--- src/rtl/sync_fifo_pkg.sv ---
// Shared constants and the width helper for the synchronous FIFO.
// The FIFO top also honours SYNC_FIFO_FWFT_EN (first-word-fall-through read port).
package sync_fifo_pkg;

   localparam int DEFAULT_WIDTH = 8;
   localparam int DEFAULT_DEPTH = 8;

   // Ceiling log2; elaboration-time only, sizes pointers and the occupancy count.
   function automatic int clog2(input int value);
      int result;
      int v;
      result = 0;
      v = value - 1;
      while (v > 0) begin
         result++;
         v = v >> 1;
      end
      return result;
   endfunction

endpackage

--- src/rtl/sync_fifo_ram.sv ---
// FIFO storage array: synchronous write port, asynchronous read port.
module sync_fifo_ram
   import sync_fifo_pkg::*;
#(
   parameter int WIDTH = DEFAULT_WIDTH,
   parameter int DEPTH = DEFAULT_DEPTH,
   localparam int AW = clog2(DEPTH)
)(
   input  logic             clk,
   input  logic             we,
   input  logic [AW-1:0]    waddr,
   input  logic [WIDTH-1:0] wdata,
   input  logic [AW-1:0]    raddr,
   output logic [WIDTH-1:0] rdata
);

   logic [WIDTH-1:0] mem [DEPTH];

   always_ff @(posedge clk) begin
      if (we) begin
         mem[waddr] <= wdata;
      end
   end

   assign rdata = mem[raddr];

endmodule

--- src/rtl/sync_fifo_param.sv ---
// Parameterised synchronous FIFO with sticky overflow/underflow and flush.
// Define SYNC_FIFO_FWFT_EN for first-word-fall-through; default is a registered read port.
module sync_fifo_param
   import sync_fifo_pkg::*;
#(
   parameter int WIDTH    = DEFAULT_WIDTH,
   parameter int DEPTH    = DEFAULT_DEPTH,
   parameter int AF_LEVEL = DEPTH - 1,
   parameter int AE_LEVEL = 1,
   localparam int AW = clog2(DEPTH),
   localparam int CW = AW + 1
)(
   input  logic             clk,
   input  logic             rst,
   input  logic             wr,
   input  logic [WIDTH-1:0] data_in,
   input  logic             rd,
   input  logic             flush,
   input  logic             clr_err,
   output logic [WIDTH-1:0] data_out,
   output logic             empty,
   output logic             full,
   output logic             almost_empty,
   output logic             almost_full,
   output logic [CW-1:0]    fifo_cnt,
   output logic             overflow,
   output logic             underflow
);

   logic [AW-1:0]    wr_ptr;
   logic [AW-1:0]    rd_ptr;
   logic [CW-1:0]    cnt;
   logic             wr_acc;
   logic             rd_acc;
   logic             ram_we;
   logic [WIDTH-1:0] ram_rdata;
   logic             ovf_q;
   logic             udf_q;

   assign empty        = (cnt == '0);
   assign full         = (cnt == CW'(DEPTH));
   assign almost_full  = (int'(cnt) >= AF_LEVEL);
   assign almost_empty = (int'(cnt) <= AE_LEVEL);
   assign fifo_cnt     = cnt;
   assign overflow     = ovf_q;
   assign underflow    = udf_q;

   // A read on a full FIFO frees the slot the concurrent write lands in.
   assign wr_acc = wr & (~full | rd);
   assign rd_acc = rd & ~empty;
   assign ram_we = wr_acc & ~flush & ~rst;

   sync_fifo_ram #(
      .WIDTH (WIDTH),
      .DEPTH (DEPTH)
   ) u_ram (
      .clk   (clk),
      .we    (ram_we),
      .waddr (wr_ptr),
      .wdata (data_in),
      .raddr (rd_ptr),
      .rdata (ram_rdata)
   );

   always_ff @(posedge clk) begin
      if (rst) begin
         wr_ptr <= '0;
         rd_ptr <= '0;
         cnt    <= '0;
      end else if (flush) begin
         wr_ptr <= '0;
         rd_ptr <= '0;
         cnt    <= '0;
      end else begin
         if (wr_acc) wr_ptr <= wr_ptr + AW'(1);
         if (rd_acc) rd_ptr <= rd_ptr + AW'(1);
         case ({wr_acc, rd_acc})
            2'b10:   cnt <= cnt + CW'(1);
            2'b01:   cnt <= cnt - CW'(1);
            default: cnt <= cnt;
         endcase
      end
   end

   // A new error event wins over a same-cycle clear so no event is lost.
   always_ff @(posedge clk) begin
      if (rst) begin
         ovf_q <= 1'b0;
         udf_q <= 1'b0;
      end else begin
         if (!flush && wr && !wr_acc) ovf_q <= 1'b1;
         else if (clr_err)            ovf_q <= 1'b0;
         if (!flush && rd && empty)   udf_q <= 1'b1;
         else if (clr_err)            udf_q <= 1'b0;
      end
   end

`ifdef SYNC_FIFO_FWFT_EN
   assign data_out = empty ? '0 : ram_rdata;
`else
   logic [WIDTH-1:0] dout_q;

   always_ff @(posedge clk) begin
      if (rst) begin
         dout_q <= '0;
      end else if (!flush && rd_acc) begin
         dout_q <= ram_rdata;
      end
   end

   assign data_out = dout_q;
`endif

endmodule

--- config.mk ---
export PLATFORM = asap7
export DESIGN_NAME = sync_fifo_param
export DESIGN_NICKNAME = d
export VERILOG_FILES = /design/src/rtl/sync_fifo_pkg.sv /design/src/rtl/sync_fifo_ram.sv /design/src/rtl/sync_fifo_param.sv
export SDC_FILE = /design/constraint.sdc
export NUM_CORES = 1
export LEC_CHECK = 0
export ABC_AREA = 0
export BUFFER_PORTS_ARGS = -buffer_cell BUFx2_ASAP7_75t_R
export CAP_MARGIN = 15
export CORE_AREA = 1.2 1.2 15.3 15.5
export CORNER = BC
export DETAILED_ROUTE_END_ITERATION = 8
export DIE_AREA = 0 0 16.5 16.7
export GPL_TIMING_DRIVEN = 0
export MAX_ROUTING_LAYER = M5
export PLACE_DENSITY = 0.57
export RECOVER_POWER = 100
export SLEW_MARGIN = 0
export SYNTH_ARGS = -nofsm -noshare
export SYNTH_HDL_FRONTEND = slang
export SYNTH_SLANG_ARGS = --single-unit
--- constraint.sdc ---
# times in ps, capacitances in fF
create_clock -name clk -period 182 [get_ports clk]
set_input_delay 9.1 -clock clk [delete_from_list [all_inputs] [get_ports clk]]
set_output_delay 9.1 -clock clk [all_outputs]
set_load 2 [all_outputs]
## Yosys cells after proc, flatten, opt, wreduce, memory -nomap -nowiden

Memory sizes are Yosys's and may differ from the RTL's. A register that Yosys moved wholly into a read port is not among the register bits.
Index checks and enable logic that the tools add are counted.

| storage, ports and cells | value |
|---|---|
| RAM bits | 64 |
| latch bits | 0 |
| memory bits (read-only) | 0 |
| bits of input ports | 14 |
| register bits | 12 |
| memories kept | 1 |
| word-level logic and storage cells | 42 |

Memory list:

| memory | depth | width | read ports | clocked after Yosys merged registers in | write ports | line | text |
|---|---|---|---|---|---|---|---|
| u_ram.mem | 8 | 8 | 1 | 1 | 1 | sync_fifo_ram.sv:17 | `logic [WIDTH-1:0] mem [DEPTH];` |

| cells by class | value |
|---|---|
| eq/ne operators | 3 |
| muxes and demuxes | 6 |
| add/subtract/negate cells | 4 |
| shift operators | 0 |
| order comparisons | 2 |
| multipliers | 0 |
| reduce and logical (&&, ||, !) cells | 12 |
| div/mod/pow operators | 0 |
| bitwise gates (word level) | 9 |

Operators with widths:

| kind | count |
|---|---|
| 4-bit case mux with 2 select lines | 1 |
| 3-bit by 1-bit adder with 3-bit output (second input constant) | 2 |
| 2-bit nonzero test | 3 |
| 1-bit logical AND | 5 |
| 1-bit two-way mux | 5 |
| 4-bit by 1-bit adder with 4-bit output (second input constant) | 1 |
| 1-bit AND | 4 |
| 4-bit equality test (second input constant) | 1 |
| 4-bit by 3-bit >= comparator with 1-bit output (second input constant) | 1 |
| 4-bit by 1-bit less-or-equal comparator with 1-bit output (second input constant) | 1 |
| 4-bit zero test | 1 |
| 1-bit inverter | 4 |
| 4-bit by 1-bit subtractor with 4-bit output (second input constant) | 1 |
| 2-bit by 1-bit equality test with 1-bit output (second input constant) | 1 |
| 2-bit equality test (second input constant) | 1 |
| 1-bit zero test | 2 |
| 2-bit OR reduction | 1 |
| 1-bit bitwise OR | 1 |

## Longest topological paths before layout

Gate-level depths: netlist of run 1.

| logic depth | value |
|---|---|
| depth in word-level cells | 8 |
| depth in mapped cells | 7 |
| mapped depth without buffers | 4 |

## Hierarchy

Synthesis of run 1 repeated with hierarchy kept, for this count alone.

| second synthesis, totals | value |
|---|---|
| cells, all modules | 473 |
| area, all modules | 60.288 um2 |

By module, submodules not included:

| module | sequential area each (um2) | cells an instance | area an instance (um2) | times used |
|---|---|---|---|---|
| sync_fifo_ram | 18.662 | 337 | 43.842 | 1 |
| sync_fifo_param | 5.832 | 136 | 16.446 | 1 |

## Least setup slack after synthesis of run 1

OpenSTA, ideal clock, no wires.

| path | value |
|---|---|
| path type | register to register |
| start point | register cnt[2], in the netlist fifo_cnt[2] |
| end point | memory u_ram.mem[0][5] (netlist name) |
| data required time | 166.9 ps |
| library setup time | 15.1 ps |
| stages on the path, launching flop included | 7 |
| slack | 4.1 ps |
| arrival | 162.8 ps |
| path through | DFFHQNx1 NAND3x1 OA21x2 BUFx6f BUFx12f AND3x1 AO21x2 |

| between the ends | value |
|---|---|
| cells in the longest elaborated chain, start to end | 8 |

Ends and longest elaborated chain:

| what | line | text |
|---|---|---|
| start, declared | sync_fifo_param.sv:32 | `logic [CW-1:0] cnt;` |
| start signal, assigned | sync_fifo_param.sv:78 | `2'b10: cnt <= cnt + CW'(1);` |
| start signal, assigned | sync_fifo_param.sv:79 | `2'b01: cnt <= cnt - CW'(1);` |
| start signal, assigned | sync_fifo_param.sv:80 | `default: cnt <= cnt;` |
| 4-bit equality test | sync_fifo_param.sv:41 | `assign full = (cnt == CW'(DEPTH));` |
| 1-bit inverter | sync_fifo_param.sv:49 | `assign wr_acc = wr & (~full \| rd);` |
| 1-bit bitwise OR | sync_fifo_param.sv:49 |  |
| 1-bit AND | sync_fifo_param.sv:49 |  |
| 1-bit AND (2 in series) | sync_fifo_param.sv:51 | `assign ram_we = wr_acc & ~flush & ~rst;` |
| 1-bit two-way mux | sync_fifo_ram.sv:20 | `if (we) begin` |
| 1-bit two-way mux (not written as such) | sync_fifo_ram.sv:21 | `mem[waddr] <= wdata;` |
| end, declared | sync_fifo_ram.sv:17 |  |

No other way between the ends.

## Worst setup path in the final report of run 1

| path | value |
|---|---|
| start point | register cnt[0], in the netlist fifo_cnt[0] |
| end point | memory u_ram.mem[5][7] (netlist name) |

Same word-level chain as after synthesis.

==> results of run 1 <==
[worst paths after layout]
path                         from              end  cells past startpoint
setup / recovery      fifo_cnt[0]  u_ram.mem[5][7]                      7
hold / removal         data_in[3]  u_ram.mem[1][3]                      4
setup reg to reg      fifo_cnt[0]  u_ram.mem[5][7]                      7
hold reg to reg   u_ram.mem[3][0]  u_ram.mem[3][0]                      2
[what timing repair did]
| action | 4_1_cts | 5_1_grt |
|---|---|---|
| pin swaps | 0 | 4 |
| setup endpoints to repair | 32 | 31 |
| setup buffers | 0 | 4 |
| cloned | 0 | 1 |
| hold buffers | 28 | 0 |
| hold endpoints to repair | 61 | 0 |
| resized for setup | 2 | 3 |
[kinds of logic (layout without fill, tap and decap cells)]
logic type      count (synthesis)  after routing  synth area share, %
simple gates                  164            164                24.92
compound gates                130            130                22.86
buf+inv                       110            186                11.36
flops                          84             84                40.34
xor+xnor                        2              2               0.5282
[flip-flops by register name, summed over array words and instances (netlist names)]
| name | count |
|---|---|
| data_out | 8 |
| fifo_cnt | 4 |
| overflow | 1 |
| rd_ptr | 3 |
| u_ram.mem | 64 |
| underflow | 1 |
| wr_ptr | 3 |
[layer usage]
metal,vias to the layer above,wire [um],track usage [%],part of all wire [%]
M6,0,0,-,0
M5,0,23,1.607,1.6
M3,229,702,12.45,48
M2,2493,615,15.55,42
M4,20,110,1.631,7.6
M1,1807,-,-,-
M7,-,0,-,0
[final cells by class]
class | count | area (sq um)
multi-input combinational | 296 | 29.47
timing repair buffer | 62 | 4.607
tap | 104 | 3.033
buffer | 33 | 3.514
sequential | 84 | 24.55
fill | 971 | 126.8
inverter | 77 | 3.383
clock buffer | 14 | 1.808
[tightest hold or removal path, stage by stage]
cell,delay (ps)
BUFx2,11
BUFx2,18
AND3x1,13
AO21x1,12
[Yosys cell counts (5+ instances only)]
master | n | share of area, %
DFFHQNx1 | 84 | 40
INVx1 | 76 | 5.5
NAND2x1 | 46 | 6.6
OR3x1 | 45 | 6.5
OA21x2 | 36 | 6.1
OA211x2 | 34 | 6.5
AO21x1 | 33 | 4.8
AND3x1 | 32 | 4.6
BUFx2 | 17 | 2.0
NOR2x1 | 12 | 1.7
AO32x1 | 10 | 1.9
AOI21x1 | 10 | 1.9
BUFx6f | 9 | 2.2
AND2x2 | 6 | 0.86
BUFx3 | 5 | 0.72
OR5x1 | 5 | 0.96
[stage by stage]
stage | TNS [ps] | power [mW] | hold WS (ps) | instance area (sq um)
finish | 0 | 1.542 | 2.831 | 70.36
global route | -12.40 | 1.578 | 1.850 | 70.36
CTS | -2.914 | 1.543 | 2.472 | 69.75
detailed placement | -182.5 | 1.070 | 30.18 | 65.87
global placement | -185.4 | 1.068 | 29.38 | 65.87
floorplan | 0 | 1.026 | 12.68 | 60.73
[power groups by stage]
stage                     Sequential [mW]  Combinational, mW  Clock [mW]
after floorplan                     0.828              0.198           0
after CTS                           0.806              0.254       0.483
after detailed placement            0.832              0.238           0
after global placement              0.831              0.237           0
final                               0.805              0.257       0.480
after global routing                0.808              0.269       0.502
==> results.md, run 1 <==
- DR vias/cell: roughly 6.8
- Critical path's largest stage delay: 39 ps
- Clk buf depth: 2
- Peak Freq: around 5.6 GHz
- Max-slew violation count: 0
- DRC viols: 0
- TritonCTS clock tree: done
- Initial core utilization: 30.81%
- Critical path capture point type: register
- Vias in the first global route: 4107
- Flop pwr share: 52.2%
- Root Buffer Master: BUFx4
- Setup crit start kind: register
- Fin worst setup slack: about 1.8 ps
- Detail Placement HPWL: just under 1000 um
- Total GRT Usage: 8.345%
- # H-tree levels: 3
- Cells after DPL: ~620
- Tightest Hold Check Type: primary input to register
- Vias after detailed routing: about 4500
- Synth warn: 1
- Avg Cell Area, Syn: 0.1239 sq um
- PwrDens: 21910 nW/um^2
- Synth unique cells: 32
- Net count after synthesis: 504
- Cell repeated most along the worst path: BUFx6f
- Die span in y: 16.70 um
- Synth Register Bits: 84
- DR pass1 iterations: 4
- Combinational share of power: 16.7%
- Setup violators final: 0
- Critical path's top delay family: buffers and inverters
- Syn-to-layout area delta: 15.87%
- Cell area after synthesis: 60.73 sq um
- Nets: 577
- Sw Pwr: ~380 uW
- Total CTS buffers: 9
- Net Sw Frac: 24.73%
- Mapped Cells: 490
- Post-detailed-route count of antenna-violating nets: 0
- Max-cap violations: 0
- Bufs and invs on worst path: 3
- # IOs: 32
- GP Congestion: 0.5959
- Core ar.: around 200 sq um
- Die width: 16.50 um
- Die Area: 275.6 sq um
- Worst endpoint required time: about 220 ps
- Wirelength per Cell: 2.167 um
- Final Util: 35.70%
- Global route overflow: 0
- Worst slew pin tran: 54.47 ps
- Seq/Total Area, Yosys: 40.34%
- Initial DRC count: 84
- Period utilisation layout: 98.99%
- Clk sinks: 84
- Most common cell after layout, fill and taps aside: DFFHQNx1
- Largest net degree at the start of global routing: 13
- Slowest cell on crit path: DFFHQNx1
- Async S/R FF share, synth: 0%
- First-pass GRT wire length: 2191 um
- Place WS: -10.13 ps
- Pint: 1.161 mW
- Commonest cells after routing, fill and taps aside: DFFHQNx1, INVx1, BUFx2
- Placement Rows: 52
- Reg clk slew, reported paths: ~19 ps
- Port buffer count: 29
- Leakage power: 46.98 nW
- Antenna diodes: 0
- Critical path class: register to register
- Setup Skew: about 3.3 ps
- CP cell instances: BUFx6f -> AND3x4 -> AO21x1 -> BUFx6f -> BUFx12f -> NOR2x2 -> OA21x2
- Non-Filler Instances: 670
- Minimum clock period: ~180 ps
- RSZ-0062 raised after global routing: true
- Share of layout cells above drive strength 1: a little over a third
- Fin. Hold Viols: 0
- Status: finished clean
- CP Max Fanout: 9
- Clock Latency Late Sink: 48 ps
- CP arrival: 221 ps
- Max IR drop VDD: 5.111 mV
- R2R Setup Slk: 2 ps
- Slew HR: between 80% and 90%
- Top_reg_cell synth: DFFHQNx1
- Clock power share: 31.1%
- WL final: 1452 um
No activity file was read; power rests on OpenSTA's default activity.
==> inputs of run 2 (changes only) <==
==> constraint.sdc (replaced) <==
# times in ps, capacitances in fF
create_clock -name clk -period 182 [get_ports clk]
set_input_delay 27.3 -clock clk [delete_from_list [all_inputs] [get_ports clk]]
set_output_delay 27.3 -clock clk [all_outputs]
set_load 2 [all_outputs]
==> run 2 against run 1 <==
Against the previous run: the flow now finishes with violations (setup timing); count of clock-buffer cells in the layout is the same; cell count shrank 2.1%; combinational power shrank 3%; clock power is essentially flat; worst hold slack lost 0.19 ps; critical endpoint is now u_ram.mem[0][5].
==> results.md, run 2 (synthesized netlist as in run 1, its figures left out) <==
- Largest net degree at the start of global routing: 13
- Cell repeated most along the worst path: BUFx6f
- GP Congestion: 0.5959
- Period utilisation layout: 102.4%
- M4 routed WL: 107 um
- Detail Placement HPWL: 974 um
- Setup Skew: 3.642 ps
- Worst endpoint required time: 222 ps
- M3 wire length: 653 um
- Wirelength per Cell: 2.136 um
- Critical path's top delay family: buffers and inverters
- M2 Wirelength: 607 um
- Max layer used: M5
- Root Buffer Master: BUFx4
- Critical path class: register to register
- Fill cells: between 900 and 1000
- Syn-to-layout area delta: 14.89%
- Critical path capture point type: register
- Clock Latency Late Sink: between 40 and 50 ps
- Setup violators final: 19
- RSZ-0062 raised after global routing: true
- Global route overflow: 0
- Die span in y: 16.70 um
- Tightest Hold Check Type: primary input to register
- Largest register by flop count: u_ram.mem
- Critical path's largest stage delay: 39 ps
- Placement Rows: 52
- Reg clk slew, reported paths: 19 ps
- Vias after detailed routing: between 4000 and 5000
- Bufs and invs on worst path: 4
- DR pass1 iterations: 4
- Worst slew pin tran: 55.41 ps
- Peak Freq: 5.367 GHz
- Nets: 563
- WL final: 1401 um
- Max reg flops: 64
- First-pass GRT wire length: roughly 2100 um
- CP Max Fanout: 10
- Total CTS buffers: 9
- Vias in the first global route: slightly above 4000
- Commonest cells after routing, fill and taps aside: DFFHQNx1, INVx1, BUFx2
- Die Area: 275.6 sq um
- Fin worst setup slack: -4.319 ps
- Initial DRC count: 104
- CP cell instances: BUFx6f -> BUFx6f -> NAND3x1 -> OA21x2 -> BUFx6f -> BUFx12f -> AND3x1 -> AO21x2
- Initial core utilization: 30.81%
- Post-detailed-route count of antenna-violating nets: 0
- CP arrival: between 200 and 250 ps
- Port buffer count: 29
- Final Util: about 35%
- Status: finished with violations
- Share of layout cells above drive strength 1: roughly a third
- Pwr Total: between 1.5 and 2 mW
- PwrDens: 22010 nW/um^2
- TritonCTS clock tree: done
- Setup crit start kind: register
- Most common cell after layout, fill and taps aside: DFFHQNx1
- Hold Slack: 2.638 ps
- DR vias/cell: 6.864
- Total GRT Usage: approximately 8%
- # IOs: 32
- Failing checks: setup timing
- Die width: between 15 and 20 um
- Fin Setup TNS: -28.87 ps
- Clk sinks: 84
- Slew HR: 82.68%
- Max IR drop VDD: a little over 5 mV
- Max-slew violation count: 0
- # H-tree levels: 3
- Fin. Hold Viols: 0
- Slowest cell on crit path: DFFHQNx1
- DRC viols: 0
- Minimum clock period: approximately 190 ps
- Core ar.: between 150 and 200 sq um
- Max-cap violations: 0
- Antenna diodes: 0
- Clk buf depth: 2
- Leakage power: 47.86 nW
[run 2: cell types whose count changed in the layout (fill, tap and decap cells not counted), sizes merged]
| cell | previous run | this run |
|---|---|---|
| BUF | 109 | 95 |
[run 2: worst paths after layout]
check               from         endpoint  slack, ps  cells after the start
max          fifo_cnt[0]  u_ram.mem[0][5]         -4                      8
min           data_in[3]  u_ram.mem[7][3]          3                      2
max reg2reg  fifo_cnt[0]  u_ram.mem[0][5]         -4                      8
min reg2reg    underflow        underflow         45                      2
[run 2: area by class of cell]
cell class,count,area (sq um),share of cell area [%]
inverters,77,3.412,4.890
clock buffers,14,1.808,2.591
plain buffers,33,3.499,5.016
flip-flops and latches,84,24.55,35.19
repair buffers,48,4.010,5.747
well taps,104,3.033,4.347
multi-input cells,296,29.45,42.22
[run 2: what timing repair did]
action | 4_1_cts | 5_1_grt
pin swaps | 5 | 4
setup buffers | 8 | 7
cloned | 0 | 1
endpoints found under the hold margin | 3 | 1
gates resized for setup | 10 | 8
endpoints found under the setup margin | 35 | 54
hold buffers | 2 | 1
[run 2: where the power goes]
part | leakage [nW] | total (mW) | switching [mW] | internal (mW)
sequential | 13.3 | 0.805 | 0.0319 | 0.773
combinational | 33.1 | 0.250 | 0.115 | 0.135
clock | 1.50 | 0.481 | 0.232 | 0.249
total | 47.9 | 1.54 | 0.378 | 1.16
[run 2: metal layers]
metal,track usage (%),vias to the layer above
M1,-,1779
M4,1.631,22
M3,11.44,217
M5,1.826,0
M7,-,-
M6,-,0
M2,15.25,2485
[run 2: through the flow]
stage / cell area, sq um / instances / worst slack [ps]
after floorplan: 60.73 / 490 / 4.118
after detailed placement: 65.87 / 623 / -10.13
after global placement: 65.87 / 623 / -9.387
final: 69.77 / 656 / -4.319
after global routing: 69.77 / 656 / -10.36
after CTS: 68.89 / 647 / -4.529
==> inputs of run 3 (changes only) <==
==> constraint.sdc (replaced) <==
# times in ps, capacitances in fF
create_clock -name clk -period 182 [get_ports clk]
set_input_delay 27.3 -clock clk [delete_from_list [all_inputs] [get_ports clk]]
set_output_delay 27.3 -clock clk [all_outputs]
set_load 10 [all_outputs]
==> run 3 against run 2 <==
Against the previous run: the run still ends with setup timing unresolved; wire length decreased by 0.14%; count of clock-buffer cells in the layout unchanged; fmax is 2.8% lower; final area up 1.1%; register-to-register slack got worse by 2 ps; worst setup slack lost 5.5 ps; global-route usage hardly changed; combinational power up 7%; via count decreased by 0.69%; first-iteration DRC count up 8.7%; worst hold slack got worse by 0.21 ps; critical path type is now register to output pin; highest routed layer unchanged.
==> results.md, run 3 (synthesized netlist as in run 1, its figures left out) <==
- Die Area: 275.6 sq um
- Root Buffer Master: BUFx4
- M3 Resource Use GR: 11.50%
- Max-slew violation count: 0
- Combinational share of power: 17.2%
- Clock power share: a little under a third
- M2 Use GR: 15.14%
- CP Max Fanout: 6
- # H-tree levels: 3
- Period utilisation layout: 105.4%
- Vias in the first global route: approximately 4100
- Commonest cells after routing, fill and taps aside: DFFHQNx1, INVx1, OR3x1
- Max reg flops: between 60 and 70
- Pwr Total: 1.553 mW
- Busiest grt layer: M2
- Fin. Hold Viols: 0
- Cells after DPL: 623
- Nets: around 560
- DR pass1 iterations: 4
- Slew HR: 83.04%
- Place WS: -10.13 ps
- # IOs: 32
- Clock Latency Late Sink: 48 ps
- Die span in y: 16.70 um
- Clk sinks: between 80 and 90
- Worst endpoint required time: around 150 ps
- Non-Filler Instances: 656
- RSZ-0062 raised after global routing: true
- Initial core utilization: slightly above 30%
- Port buffer count: 29
- PwrDens: 22030 nW/um^2
- Share of layout cells above drive strength 1: around a third
- Bufs and invs on worst path: 1
- Vias after detailed routing: about 4500
- Critical path's top delay family: flip-flops
- Largest register by flop count: u_ram.mem
- CP cell instances: OR3x1 -> NAND2x1 -> BUFx6f
- Total GRT Usage: 8.011%
- Largest net degree at the start of global routing: 13
- Fin worst setup slack: -9.772 ps
- Critical path capture point type: output pin
- Reg clk slew, reported paths: approximately 19 ps
- Failing checks: setup timing
- Critical path class: register to output pin
- Max IR drop VDD: between 5 and 6 mV
- First-pass GRT wire length: 2112 um
- Fin Setup TNS: -65.35 ps
- TritonCTS clock tree: done
- Sw Pwr: 392.5 uW
- Clk buf depth: 2
- CP arrival: 164 ps
- DR vias/cell: ~7
- WL final: between 1000 and 1500 um
- Setup Skew: ~3.1 ps
- Minimum clock period: 191.8 ps
- GP Congestion: 0.5959
- Initial DRC count: 113
- Net Sw Frac: about a quarter
- Syn-to-layout area delta: 16.11%
- Placement Rows: 52
- Wirelength per Cell: about 2.1 um
- Setup violators final: 16
- Tightest Hold Check Type: primary input to register
- Max-cap violations: 0
- Setup crit start kind: register
- Flop pwr share: 51.8%
- Worst slew pin tran: 54.26 ps
- Most common cell after layout, fill and taps aside: DFFHQNx1
- Global route overflow: 0
- Core ar.: 197.1 sq um
- Pint: 1.161 mW
- Leakage power: 49.28 nW
- Critical path's largest stage delay: 54 ps
- Status: finished with violations
- Detail Placement HPWL: 974 um
- Die width: 16.50 um
- Peak Freq: 5.215 GHz
- Total CTS buffers: 9
- Post-detailed-route count of antenna-violating nets: 0
- Hold Slack: 2.432 ps
- GRT M4 Usage: 1.689%
- DRC viols: 0
- Slowest cell on crit path: DFFHQNx2
- Antenna diodes: 0
## run 3: final timing paths
check / startpoint / to / slack (ps) / cells after the start
worst max-delay path: fifo_cnt[2] / almost_full / -10 / 3
worst min-delay path: rd / underflow / 2 / 2
worst min register to register: underflow / underflow / 45 / 2
worst max register to register: fifo_cnt[1] / u_ram.mem[0][5] / -6 / 8
## run 3: metrics by stage
stage | cell area (sq um) | util [%]
floorplan | 60.73 | -
global placement | 65.87 | 33.42
detailed placement | 65.87 | 33.42
CTS | 69.62 | 35.32
global route | 70.51 | 35.77
finish | 70.51 | 35.77
## run 3: routing by layer
layer / routed length [um] / up-vias
M5: 31 / 0
M1: - / 1779
M4: 96 / 22
M2: 623 / 2471
M3: 648 / 200
M7: 0 / -
M6: 0 / 0
## run 3: what timing repair did
item / CTS / global route
endpoints found under the hold margin: 3 / 0
cloned: 0 / 2
hold buffers: 2 / 0
pin swaps: 6 / 8
setup endpoints to repair: 38 / 62
setup buffers: 9 / 6
gates resized for setup: 29 / 10
## run 3: power by group through the flow
stage / logic [mW] / clock network (mW) / registers [mW]
finish: 0.267 / 0.482 / 0.805
global route: 0.279 / 0.502 / 0.808
CTS: 0.264 / 0.483 / 0.806
detailed placement: 0.250 / 0 / 0.832
global placement: 0.249 / 0 / 0.831
floorplan: 0.210 / 0 / 0.828
## run 3: worst reg2reg max path, stage by stage (launching register included)
cell and delay, ps:
DFFHQNx1 39, BUFx6f 17, BUFx3 14, NAND3x1 19, OA21x2 24, BUFx6f 18, BUFx12f 19, AND3x1 19
AO21x2 12
## run 3: cell type report
cell class | count | area (sq um)
Tap cell | 104 | 3.033
Timing Repair Buffer | 48 | 4.549
Sequential cell | 84 | 24.55
Clock buffer | 14 | 1.808
Fill cell | 959 | 126.6
Multi-Input combinational cell | 296 | 29.57
Inverter | 77 | 3.412
Buffer | 33 | 3.587
